### src/rtl/preset_countdown_fsm_if.sv
// rtl/preset_countdown_fsm_if.sv - button/tick inputs and BCD display outputs of the preset countdown
interface preset_countdown_fsm_if;
  logic       mode_pressed;
  logic       start_pressed;
  logic       tick;
  logic [1:0] mode_idx;
  logic [3:0] value_digit0;
  logic [3:0] value_digit1;
  logic [3:0] value_digit2;
  logic       running;
  logic       done;

  modport master (
    output mode_pressed, start_pressed, tick,
    input  mode_idx, value_digit0, value_digit1, value_digit2, running, done
  );

  modport slave (
    input  mode_pressed, start_pressed, tick,
    output mode_idx, value_digit0, value_digit1, value_digit2, running, done
  );
endinterface

### src/rtl/preset_countdown_fsm.sv
// rtl/preset_countdown_fsm.sv - selectable BCD preset with start/pause countdown on a 1 Hz tick
module preset_countdown_fsm #(
  parameter int          NUM_MODES = 4,
  parameter logic [11:0] PRESET_0  = 12'h030,
  parameter logic [11:0] PRESET_1  = 12'h060,
  parameter logic [11:0] PRESET_2  = 12'h090,
  parameter logic [11:0] PRESET_3  = 12'h120
) (
  input logic                  clk,
  input logic                  rst_p,
  preset_countdown_fsm_if.slave bus
);

  typedef enum logic [1:0] {S_IDLE, S_RUN, S_PAUSE, S_DONE} state_t;

  state_t      state_q;
  logic [1:0]  mode_idx_q;
  logic [11:0] count_q;
  logic        running_q;
  logic        done_q;

  logic [1:0]  mode_inc_d;
  logic [11:0] count_dec_d;

  function automatic logic [11:0] preset_of(input logic [1:0] idx);
    case (idx)
      2'd0:    preset_of = PRESET_0;
      2'd1:    preset_of = PRESET_1;
      2'd2:    preset_of = PRESET_2;
      default: preset_of = PRESET_3;
    endcase
  endfunction

  assign mode_inc_d = (mode_idx_q == 2'(NUM_MODES - 1)) ? 2'd0 : mode_idx_q + 2'd1;

  // RUN never holds 000, so the hundreds borrow cannot wrap below zero.
  always_comb begin
    count_dec_d = count_q;
    if (count_q[3:0] != 4'd0) begin
      count_dec_d[3:0] = count_q[3:0] - 4'd1;
    end else begin
      count_dec_d[3:0] = 4'd9;
      if (count_q[7:4] != 4'd0) begin
        count_dec_d[7:4] = count_q[7:4] - 4'd1;
      end else begin
        count_dec_d[7:4]  = 4'd9;
        count_dec_d[11:8] = count_q[11:8] - 4'd1;
      end
    end
  end

  always_ff @(posedge clk) begin
    if (rst_p) begin
      state_q    <= S_IDLE;
      mode_idx_q <= 2'd0;
      count_q    <= PRESET_0;
      running_q  <= 1'b0;
      done_q     <= 1'b0;
    end else begin
      case (state_q)
        S_IDLE: begin
          if (bus.start_pressed) begin
            if (count_q != 12'h000) begin
              state_q   <= S_RUN;
              running_q <= 1'b1;
            end else begin
              state_q <= S_DONE;
              done_q  <= 1'b1;
            end
          end else if (bus.mode_pressed) begin
            mode_idx_q <= mode_inc_d;
            count_q    <= preset_of(mode_inc_d);
          end
        end
        S_RUN: begin
          if (bus.tick) begin
            count_q <= count_dec_d;
            if (count_dec_d == 12'h000) begin
              state_q   <= S_DONE;
              running_q <= 1'b0;
              done_q    <= 1'b1;
            end else if (bus.start_pressed) begin
              state_q   <= S_PAUSE;
              running_q <= 1'b0;
            end
          end else if (bus.start_pressed) begin
            state_q   <= S_PAUSE;
            running_q <= 1'b0;
          end
        end
        S_PAUSE: begin
          if (bus.start_pressed) begin
            state_q   <= S_RUN;
            running_q <= 1'b1;
          end else if (bus.mode_pressed) begin
            state_q <= S_IDLE;
            count_q <= preset_of(mode_idx_q);
          end
        end
        S_DONE: begin
          if (bus.start_pressed) begin
            state_q <= S_IDLE;
            done_q  <= 1'b0;
            count_q <= preset_of(mode_idx_q);
          end else if (bus.mode_pressed) begin
            state_q    <= S_IDLE;
            done_q     <= 1'b0;
            mode_idx_q <= mode_inc_d;
            count_q    <= preset_of(mode_inc_d);
          end
        end
        default: begin
          state_q   <= S_IDLE;
          running_q <= 1'b0;
          done_q    <= 1'b0;
        end
      endcase
    end
  end

  assign bus.mode_idx     = mode_idx_q;
  assign bus.value_digit0 = count_q[3:0];
  assign bus.value_digit1 = count_q[7:4];
  assign bus.value_digit2 = count_q[11:8];
  assign bus.running      = running_q;
  assign bus.done         = done_q;

endmodule

### src/flat_wrapper.sv
// flat-port wrapper written by rule: the top's interface ports become plain ports
module preset_countdown_fsm_flat 
#(
  parameter int          NUM_MODES = 4,
  parameter logic [11:0] PRESET_0  = 12'h030,
  parameter logic [11:0] PRESET_1  = 12'h060,
  parameter logic [11:0] PRESET_2  = 12'h090,
  parameter logic [11:0] PRESET_3  = 12'h120
)
  (clk, rst_p, bus_mode_pressed, bus_start_pressed, bus_tick, bus_mode_idx, bus_value_digit0, bus_value_digit1, bus_value_digit2, bus_running, bus_done);
  preset_countdown_fsm_if bus_i ();
  input logic clk;
  input logic rst_p;
  input wire logic [$bits(bus_i.mode_pressed)-1:0] bus_mode_pressed;
  input wire logic [$bits(bus_i.start_pressed)-1:0] bus_start_pressed;
  input wire logic [$bits(bus_i.tick)-1:0] bus_tick;
  output wire logic [$bits(bus_i.mode_idx)-1:0] bus_mode_idx;
  output wire logic [$bits(bus_i.value_digit0)-1:0] bus_value_digit0;
  output wire logic [$bits(bus_i.value_digit1)-1:0] bus_value_digit1;
  output wire logic [$bits(bus_i.value_digit2)-1:0] bus_value_digit2;
  output wire logic [$bits(bus_i.running)-1:0] bus_running;
  output wire logic [$bits(bus_i.done)-1:0] bus_done;
  assign bus_i.mode_pressed = bus_mode_pressed;
  assign bus_i.start_pressed = bus_start_pressed;
  assign bus_i.tick = bus_tick;
  assign bus_mode_idx = bus_i.mode_idx;
  assign bus_value_digit0 = bus_i.value_digit0;
  assign bus_value_digit1 = bus_i.value_digit1;
  assign bus_value_digit2 = bus_i.value_digit2;
  assign bus_running = bus_i.running;
  assign bus_done = bus_i.done;
  preset_countdown_fsm #(.NUM_MODES(NUM_MODES), .PRESET_0(PRESET_0), .PRESET_1(PRESET_1), .PRESET_2(PRESET_2), .PRESET_3(PRESET_3)) u_core (.clk(clk), .rst_p(rst_p), .bus(bus_i));
endmodule
### config.mk
export PLATFORM = asap7
export DESIGN_NAME = preset_countdown_fsm_flat
export DESIGN_NICKNAME = d
export VERILOG_FILES = /design/src/rtl/preset_countdown_fsm_if.sv /design/src/rtl/preset_countdown_fsm.sv /design/src/flat_wrapper.sv
export SDC_FILE = /design/constraint.sdc
export NUM_CORES = 1
export LEC_CHECK = 0
export BUFFER_PORTS_ARGS = -buffer_cell BUFx2_ASAP7_75t_R
export CAP_MARGIN = 20
export CORE_ASPECT_RATIO = 0.9
export CORE_UTILIZATION = 45
export CORNER = TC
export DETAILED_ROUTE_END_ITERATION = 10
export PLACE_DENSITY = 0.75
export SYNTH_ARGS = -nofsm -noshare
export SYNTH_HDL_FRONTEND = slang
export SYNTH_SLANG_ARGS = --single-unit
### constraint.sdc
# times in ps, capacitances in fF
create_clock -name clk -period 420 [get_ports clk]
set_clock_uncertainty 5 [all_clocks]
set_input_delay 84 -clock clk [delete_from_list [all_inputs] [get_ports clk]]
set_output_delay 84 -clock clk [all_outputs]
set_load 1 [all_outputs]
==> results of run 1 <==
[worst reg2reg max path, stage by stage (launching register included)]
cell and delay [ps]:
DFFHQNx1 109, AND3x1 52, NOR2x1 49, OA211x2 63, AOI211x1 15
[final timing paths]
check             cells after the start  slack, ps                  to
hold reg to reg                       1         62  u_core.count_q[11]
setup / recovery                      4        115   u_core.count_q[3]
hold / removal                        2         52  u_core.count_q[10]
setup reg to reg                      4        115   u_core.count_q[3]
[synth_stat cells]
cell type,n,area (µm²)
INVx1,26,1.14
DFFHQNx1,18,5.25
AO21x1,15,1.31
AND2x2,10,0.875
AND4x1,10,1.02
NAND2x1,10,0.875
OR3x1,9,0.787
OR2x2,8,0.700
AND3x1,7,0.612
AOI21x1,7,0.816
OA211x2,7,0.816
OA21x2,7,0.714
BUFx2,5,0.365
NOR2x1,5,0.437
AO32x1,4,0.467
AOI211x1,4,0.700
AND5x2,3,0.875
BUFx3,3,0.262
XNOR2x2,3,0.481
AO221x1,2,0.292
AO31x2,2,0.467
BUFx6f,2,0.292
OAI21x1,2,0.233
OR4x1,2,0.204
AND3x2,1,0.102
AND4x2,1,0.117
INVx2,1,0.0583
OA31x2,1,0.219
XNOR2x1,1,0.175
XOR2x2,1,0.160
[layout by cell type (no fill, tap or decap), types with 2 or more instances in the layout]
master	synthesis	layout
INVx1	26	26
BUFx2	5	23
DFFHQNx1	18	18
AO21x1	15	15
AND2x2	10	10
NAND2x1	10	10
AND4x1	10	10
OR3x1	9	9
OR2x2	8	8
AND3x1	7	7
OA21x2	7	7
AOI21x1	7	7
OA211x2	7	7
NOR2x1	5	5
AO32x1	4	4
AOI211x1	4	4
AND5x2	3	3
XNOR2x2	3	3
OR4x1	2	2
AO31x2	2	2
OAI21x1	2	2
AO221x1	2	2
[metrics by stage]
step / worst slack, ps / util
floorplan: 144 / -
global placement: 122 / 0.515
detailed placement: 119 / 0.515
CTS: 117 / 0.520
global route: 103 / 0.520
finish: 115 / 0.520
[metal layers]
| metal | part of all wire | GRT usage | vias up | wire [µm] |
|---|---|---|---|---|
| M4 | 0.071 | 0.0150 | 18 | 30 |
| M3 | 0.46 | 0.133 | 88 | 195 |
| M6 | 0 | 0 | 0 | 0 |
| M1 | - | - | 650 | - |
| M2 | 0.43 | 0.167 | 907 | 182 |
| M7 | 0 | 0 | - | 0 |
| M5 | 0.029 | 0.0197 | 2 | 12 |
[flip-flops by register name (all words and copies together), names as in the netlist]
name	count
u_core.bus.mode_idx	2
u_core.state_q	2
u_core.count_q	12
u_core.bus.running	1
u_core.bus.done	1
[power by group through the flow]
stage	Clock, W	Combinational (W)	Sequential [W]
floorplan	0	0.0000390	0.0000600
finish	0.0000235	0.0000431	0.0000602
global route	0.0000248	0.0000451	0.0000605
detailed placement	0	0.0000429	0.0000624
global placement	0	0.0000427	0.0000624
CTS	0.0000235	0.0000430	0.0000602
[cells by family after synthesis]
group | Yosys count
flip-flops | 18
buffers and inverters | 37
AND/OR/NAND/NOR | 66
XOR/XNOR | 5
AO/OA/AOI/OAI | 51
[final cells by class]
type,count,area (µm²)
clock buffers,3,0.219
fillers,241,21.3
inverters,27,1.20
multi-input cells,122,13.5
flip-flops and latches,18,5.25
well taps,46,1.34
repair buffers,21,1.55
==> results.cfg, run 1 <==
[place]
dp.cells = 234
io_buffers = 20
gp_congestion = 0.495
dpl.hpwl_um = 322
post_dp_cell_area_um2 = 22.8

[routing]
viasPerCell = 7.03
drt-total-wl_um = 420
vias = 1665
drt_iter0_drc = 71
antenna_left = 0
dr.pass1.iters = 2
drc_errors = 0
post_drt_wl_per_cell_um = 1.77

[final_layout]
design_area_um2 = 23.0
antenna_cells = 0
nets = 198
drive_above_1_share = 0.361
instances_no_fill = 237
area_growth_pct = 10.5

[timing]
fin_tns_setup_ps = 0
rsz0062_at_grt = false
hold_viol = 0
hold_ws_ps = 52.0
worstMarginPinSlew_ps = 124
finalCriticalPeriod_ps = 305
setup_viol = 0
timing.fmax_mhz = 3280
slew_violations = 0
slew_headroom = 0.611
fin_crit_sh = 0.726

[cts]
cts.reportedPaths.clkPinSlew_ps = 32
cts_resized = 0
cts_tree = done
post-cts-setup-buffers = 0
clock_sinks = 18
cts_buffer_depth = 2
root_buffer = BUFx2
hold_buffers = 0
clk_latency_ps = 46
htree_levels = 1
cts_made_buffers = 3

[synthesis]
synth_comb_area_leader = simple AND/OR/NAND/NOR gates
synth-xor-area-share = 0.0392
syn_area_um2 = 20.8
ys_types = 30
synth_cells = 177
synth_nets = 182
ys_warn_count = 1
syn_area_per_cell_um2 = 0.118
ys_seq_area_frac = 0.252
synth_compound_area_frac = 0.290
synthSimpleGateAreaFrac = 0.317
synth_fa_ha_area_frac = 0
ys_ff_latch = 18

[worst_setup_path]
crit_chain = AND3x1, NOR2x1, OA211x2, AOI211x1
slowest_stage = DFFHQNx1
start_kind = flop
critPathMaxFanout = 16
r2r_start = u_core.state_q[1]
critPathLaunch = u_core.state_q[1]
cp-end-kind = flop
required_ps = 448
cp_top_family = flip-flops
worst-path-buf-inv = 0
crit_arrival_ps = 333
crit_type = flop to flop
slowest_delay_ps = 109

[global_routing]
grt_pass1_wl_um = 702
overflow = 0
grt_pass1_vias = 1537
grtUsageTotal = 0.0692
grt_max_degree = 17

[power]
vdd_drop_max_uv = 1650
power_w = 0.000127
netSwitchingFraction = 0.344
p_switching_w = 0.0000436
combPwrFrac = 0.340
intPower_w = 0.0000832
p_per_area_nw_per_um2 = 5510
leakagePower_nw = 19.9
seqPwrFrac = 0.475
pwr-share-clk = 0.185

[outcome]
status = completed

[floorplanning]
initial_core_util = 0.470
dieArea_um2 = 77.5
core-area_um2 = 44.3
io_pins = 21
num_rows = 23
die_width_um = 9.17
die_y_um = 8.45

[job]
cap_viol_max_count = 0

[hold_path]
min_from = rst_p
hold_class = primary input to flop
(Power assumes the default switching activity.)
==> inputs of run 2 (changes only) <==
--- a/config.mk
+++ b/config.mk
@@ -5,6 +5,7 @@
 export SDC_FILE = /design/constraint.sdc
 export NUM_CORES = 1
 export LEC_CHECK = 0
+export ABC_AREA = 1
 export BUFFER_PORTS_ARGS = -buffer_cell BUFx2_ASAP7_75t_R
 export CAP_MARGIN = 20
 export CORE_ASPECT_RATIO = 0.9
==> constraint.sdc (replaced) <==
# times in ps, capacitances in fF
create_clock -name clk -period 310 [get_ports clk]
set_clock_uncertainty 5 [all_clocks]
set_input_delay 62 -clock clk [delete_from_list [all_inputs] [get_ports clk]]
set_output_delay 62 -clock clk [all_outputs]
set_load 1 [all_outputs]
==> results.cfg, run 2 <==
[cts]
root_buffer = BUFx2
cts.reportedPaths.clkPinSlew_ps = 35
clk_latency_ps = 47
hold_buffers = 0
cts_buffer_depth = 2
cts_resized = 0
clock_sinks = 18
cts_tree = done
post-cts-setup-buffers = 0
cts_made_buffers = 3
htree_levels = 1

[synthesis]
synthSimpleGateAreaFrac = 0.343
synth_comb_area_leader = simple AND/OR/NAND/NOR gates
synth_nets = 202
synthTopCellsByCount = INVx1, AND2x2, NAND2x1
ys_warn_count = 1
ys_top_cells_by_area = DFFHQNx1, OAI21x1, AND2x2, NAND2x1, INVx1
synth_area_leader_cell = DFFHQNx1
ys_types = 27
ys_seq_area_frac = 0.243
async_flop_share = 0
synth_fa_ha_area_frac = 0
synth_top_cell_area_share = 0.243
synth_compound_area_frac = 0.303
syn_area_per_cell_um2 = 0.110
ys_ff_latch = 18
synth-xor-area-share = 0.0229
synth_cells = 197
synth.most_common_cell = INVx1
synth_top_flop_cell = DFFHQNx1
syn_area_um2 = 21.6

[hold_path]
hold_depth = 2
hold_class = primary input to flop
holdPathEnd = u_core.count_q[8]
min_from = rst_p

[worst_setup_path]
start_kind = flop
worstRegToRegCells = 10
cp_top_family = simple AND/OR/NAND/NOR gates
timing.rr.end = u_core.bus.running
worst-path-buf-inv = 0
slowest_stage = DFFHQNx1
crit_type = flop to flop
crit_arrival_ps = 332
slowest_delay_ps = 71
r2r_slack_ps = 13
cp-end-kind = flop
critPathMaxFanout = 6
required_ps = 345
crit_chain = NAND2x2, NOR2x2, NAND2x2, OAI21x1, NAND2x1, NOR2x1, NAND2x1, NOR3x1, OAI21x1, AND2x4
r2r_start = u_core.count_q[0]

[power]
p_per_area_nw_per_um2 = 8590
combPwrFrac = 0.448
vdd_drop_max_uv = 2210
p_switching_w = 0.0000840
intPower_w = 0.000134
netSwitchingFraction = 0.385
pwr-share-clk = 0.179
leakagePower_nw = 23.9
seqPwrFrac = 0.373

[floorplanning]
num_rows = 24
die_width_um = 9.30
core-area_um2 = 46.9
initial_core_util = 0.461
dieArea_um2 = 79.8
io_pins = 21
die_y_um = 8.57

[timing]
finalCriticalPeriod_ps = 297
slew_headroom = 0.740
setup_slack_ps = 13.0
slew_violations = 0
fin_crit_sh = 0.958
hold_viol = 0
setup_viol = 0
worstMarginPinSlew_ps = 83.1
rsz0062_at_grt = false
fin_tns_setup_ps = 0
timing.fmax_mhz = 3370

[global_routing]
grtUsagem2 = 0.163
grt_max_degree = 12
grtUsageTotal = 0.0664
grt_pass1_vias = 1572
overflow = 0
use_m3 = 0.126
grt_pass1_wl_um = 697
use_m4 = 0.0230
top_usage_layer = M2

[place]
place_ws_ps = 16.3
gp_congestion = 0.506
dpl.hpwl_um = 331
io_buffers = 20

[routing]
viasPerCell = 5.96
m2_length_um = 176
dr.pass1.iters = 3
drt_iter0_drc = 15
drt-total-wl_um = 403
vias = 1638
antenna_left = 0
routed-wl-m4_um = 29
drc_errors = 0
post_drt_wl_per_cell_um = 1.47
wl_m3_um = 192

[job]
cap_viol_max_count = 0

[final_layout]
nets = 233
antenna_cells = 0
mostFrequentLayoutCells = INVx1, BUFx2, AND2x2, NAND2x1, DFFHQNx1
largest_reg_flops = 12
largest_register = u_core.count_q
final_common_cell = INVx1
area_growth_pct = 17.4
drive_above_1_share = 0.361

[outcome]
status = completed
[run 2: worst register-to-register path, stage delays in order (launching register included)]
cell      delay (ps)
DFFHQNx1          71
NAND2x2           28
NOR2x2            21
NAND2x2           30
OAI21x1           17
NAND2x1           18
NOR2x1            16
NAND2x1           20
NOR3x1            21
OAI21x1           21
AND2x4            22
[run 2: logic make-up (layout without fill, tap and decap cells)]
| kind of cell | after synthesis | in the layout |
|---|---|---|
| and+or+nand+nor | 77 | 77 |
| DFF | 18 | 18 |
| xor gates and xnor gates | 3 | 3 |
| buffers and inverters | 39 | 69 |
| AOI/OAI and AO/OA | 60 | 60 |
[run 2: per-layer routing]
layer,share of wire,vias to the layer above
M7,0,-
M4,0.072,13
M3,0.48,62
M5,0.0099,0
M1,-,697
M2,0.44,866
M6,0,0
[run 2: worst max path at each step]
stage,start,to,slack [ps],cells after the start
after detailed placement,u_core.count_q[0],u_core.bus.running,16,10
after global placement,u_core.count_q[0],u_core.bus.running,22,9
final,u_core.count_q[0],u_core.bus.running,13,10
after global routing,u_core.count_q[0],u_core.bus.running,1,10
after CTS,u_core.count_q[0],u_core.bus.running,13,10
after floorplan,u_core.count_q[1],u_core.bus.running,18,9
[run 2: layout make-up]
type                    instances  area (µm²)
inverters                      34        1.52
flip-flops and latches         18        5.25
clock buffers                   4       0.335
fillers                       266        21.5
multi-input cells             140        14.4
well taps                      48        1.40
repair buffers                 31        2.42
[run 2: power by group through the flow]
stage / registers [W] / logic, W / clock network [W]
global route: 0.0000816 / 0.000103 / 0.0000410
global placement: 0.0000843 / 0.0000977 / 0
CTS: 0.0000813 / 0.0000982 / 0.0000398
detailed placement: 0.0000844 / 0.0000980 / 0
finish: 0.0000813 / 0.0000975 / 0.0000390
floorplan: 0.0000859 / 0.0000770 / 0
[run 2: per-stage QoR]
| step | hold WS (ps) | utilization | cell area (µm²) | cells | total power (W) |
|---|---|---|---|---|---|
| 4_1_cts | 27.3 | 0.541 | 25.4 | 275 | 0.000219 |
| 6_report | 28.3 | 0.541 | 25.4 | 275 | 0.000218 |
| 3_5_place_dp | 48.7 | 0.534 | 25.0 | 271 | 0.000182 |
| 5_1_grt | 27.0 | 0.541 | 25.4 | 275 | 0.000225 |
| 2_1_floorplan | 46.4 | - | 21.6 | 197 | 0.000163 |
| 3_3_place_gp | 48.4 | 0.534 | 25.0 | 271 | 0.000182 |
==> inputs of run 3 (changes only) <==
--- a/config.mk
+++ b/config.mk
@@ -5,7 +5,7 @@
 export SDC_FILE = /design/constraint.sdc
 export NUM_CORES = 1
 export LEC_CHECK = 0
-export ABC_AREA = 1
+export ABC_AREA = 0
 export BUFFER_PORTS_ARGS = -buffer_cell BUFx2_ASAP7_75t_R
 export CAP_MARGIN = 20
 export CORE_ASPECT_RATIO = 0.9
@@ -13,6 +13,7 @@
 export CORNER = TC
 export DETAILED_ROUTE_END_ITERATION = 10
 export PLACE_DENSITY = 0.75
+export RECOVER_POWER = 100
 export SYNTH_ARGS = -nofsm -noshare
 export SYNTH_HDL_FRONTEND = slang
 export SYNTH_SLANG_ARGS = --single-unit
==> results.cfg, run 3 (synthesis gave the netlist of run 1 again) <==
[floorplanning]
io_pins = 21
core-area_um2 = 44.3
die_width_um = 9.17
initial_core_util = 0.470
dieArea_um2 = 77.5
die_y_um = 8.45
num_rows = 23

[cts]
cts_resized = 0
hold_buffers = 0
htree_levels = 1
clk_latency_ps = 46
cts_tree = done
root_buffer = BUFx2
clock_sinks = 18
cts_buffer_depth = 2
cts.reportedPaths.clkPinSlew_ps = 34
post-cts-setup-buffers = 0
cts_made_buffers = 3

[worst_setup_path]
cp-end-kind = flop
slowest_delay_ps = 80
crit_type = flop to flop
critPathMaxFanout = 7
crit_arrival_ps = 317
start_kind = flop
required_ps = 337
critPathLaunch = u_core.count_q[1]
slowest_stage = DFFHQNx1
worstRegToRegCells = 6
r2r_slack_ps = 20
crit_chain = BUFx2, AND5x2, AND4x1, INVx1, OR3x1, AOI211x1
r2r_start = u_core.count_q[1]

[routing]
wl_m3_um = 199
viasPerCell = 6.75
routed-wl-m4_um = 26
vias = 1646
post_drt_wl_per_cell_um = 1.70
drt-total-wl_um = 416
drc_errors = 0
drt_iter0_drc = 73
m2_length_um = 180
antenna_left = 0
dr.pass1.iters = 3

[final_layout]
finish.utilization = 0.528
largest_reg_flops = 12
antenna_cells = 0
final_common_cell = BUFx2
nets = 204
drive_above_1_share = 0.374
area_growth_pct = 12.3
largest_register = u_core.count_q
mostFrequentLayoutCells = BUFx2, INVx1, DFFHQNx1
instances_no_fill = 244
fillers = 260

[timing]
hold_viol = 0
setup_viol = 0
slew_headroom = 0.735
finalCriticalPeriod_ps = 290
fin_tns_setup_ps = 0
fin_crit_sh = 0.935
timing.fmax_mhz = 3450
worstMarginPinSlew_ps = 84.8
rsz0062_at_grt = false
slew_violations = 0

[outcome]
status = completed

[global_routing]
grtUsageTotal = 0.0698
overflow = 0
grt_pass1_vias = 1530
grt_pass1_wl_um = 707
grt_max_degree = 13

[hold_path]
hold_class = primary input to flop
hold_depth = 2
min_from = rst_p

[place]
gp_congestion = 0.498
dpl.hpwl_um = 334
dp.cells = 240
io_buffers = 20

[power]
vdd_drop_max_uv = 2250
leakagePower_nw = 20.6
p_per_area_nw_per_um2 = 7670

[job]
cap_viol_max_count = 0
-- run 3: routing by layer --
layer	vias to the layer above	global-route usage	share of wire
M1	662	-	-
M2	888	0.167	0.43
M3	82	0.139	0.48
M4	14	0.0156	0.063
M5	0	0.0145	0.024
M6	0	0	0
M7	-	0	0
-- run 3: worst paths after layout --
kind,end
max reg2reg,u_core.count_q[11]
min,u_core.count_q[1]
max,u_core.count_q[11]
min reg2reg,u_core.count_q[11]
-- run 3: area by class of cell --
cell class | count | area [µm²] | share of cell area
flip-flops and latches | 18 | 5.25 | 0.224
multi-input cells | 122 | 13.3 | 0.568
inverters | 27 | 1.18 | 0.0505
clock buffers | 4 | 0.335 | 0.0143
repair buffers | 27 | 2.00 | 0.0854
well taps | 46 | 1.34 | 0.0574
-- run 3: worst max-delay path: cells and delay by family (launching register included) --
family	cells	cell delay [ps]
buffers and inverters	2	48
AO/OA/AOI/OAI	1	19
AND/OR/NAND/NOR	3	121
flip-flops	1	80
-- run 3: per-stage QoR --
stage                     area (µm²)  worst slack (ps)  power, W  hold WS [ps]
final                           23.4              20.1  0.000179          29.3
after global routing            23.4              9.86  0.000185          29.6
after CTS                       23.6              25.4  0.000181          29.4
after detailed placement        23.3              30.4  0.000145          67.7
after global placement          23.3              31.5  0.000145          64.3
after floorplan                 20.8              38.8  0.000134          57.0
-- run 3: report_power, final --
group | total [W] | switching [W] | internal (W)
Combinational | 0.0000611 | 0.0000318 | 0.0000293
Clock | 0.0000388 | 0.0000229 | 0.0000159
Sequential | 0.0000795 | 0.00000518 | 0.0000743
Total | 0.000179 | 0.0000599 | 0.000119
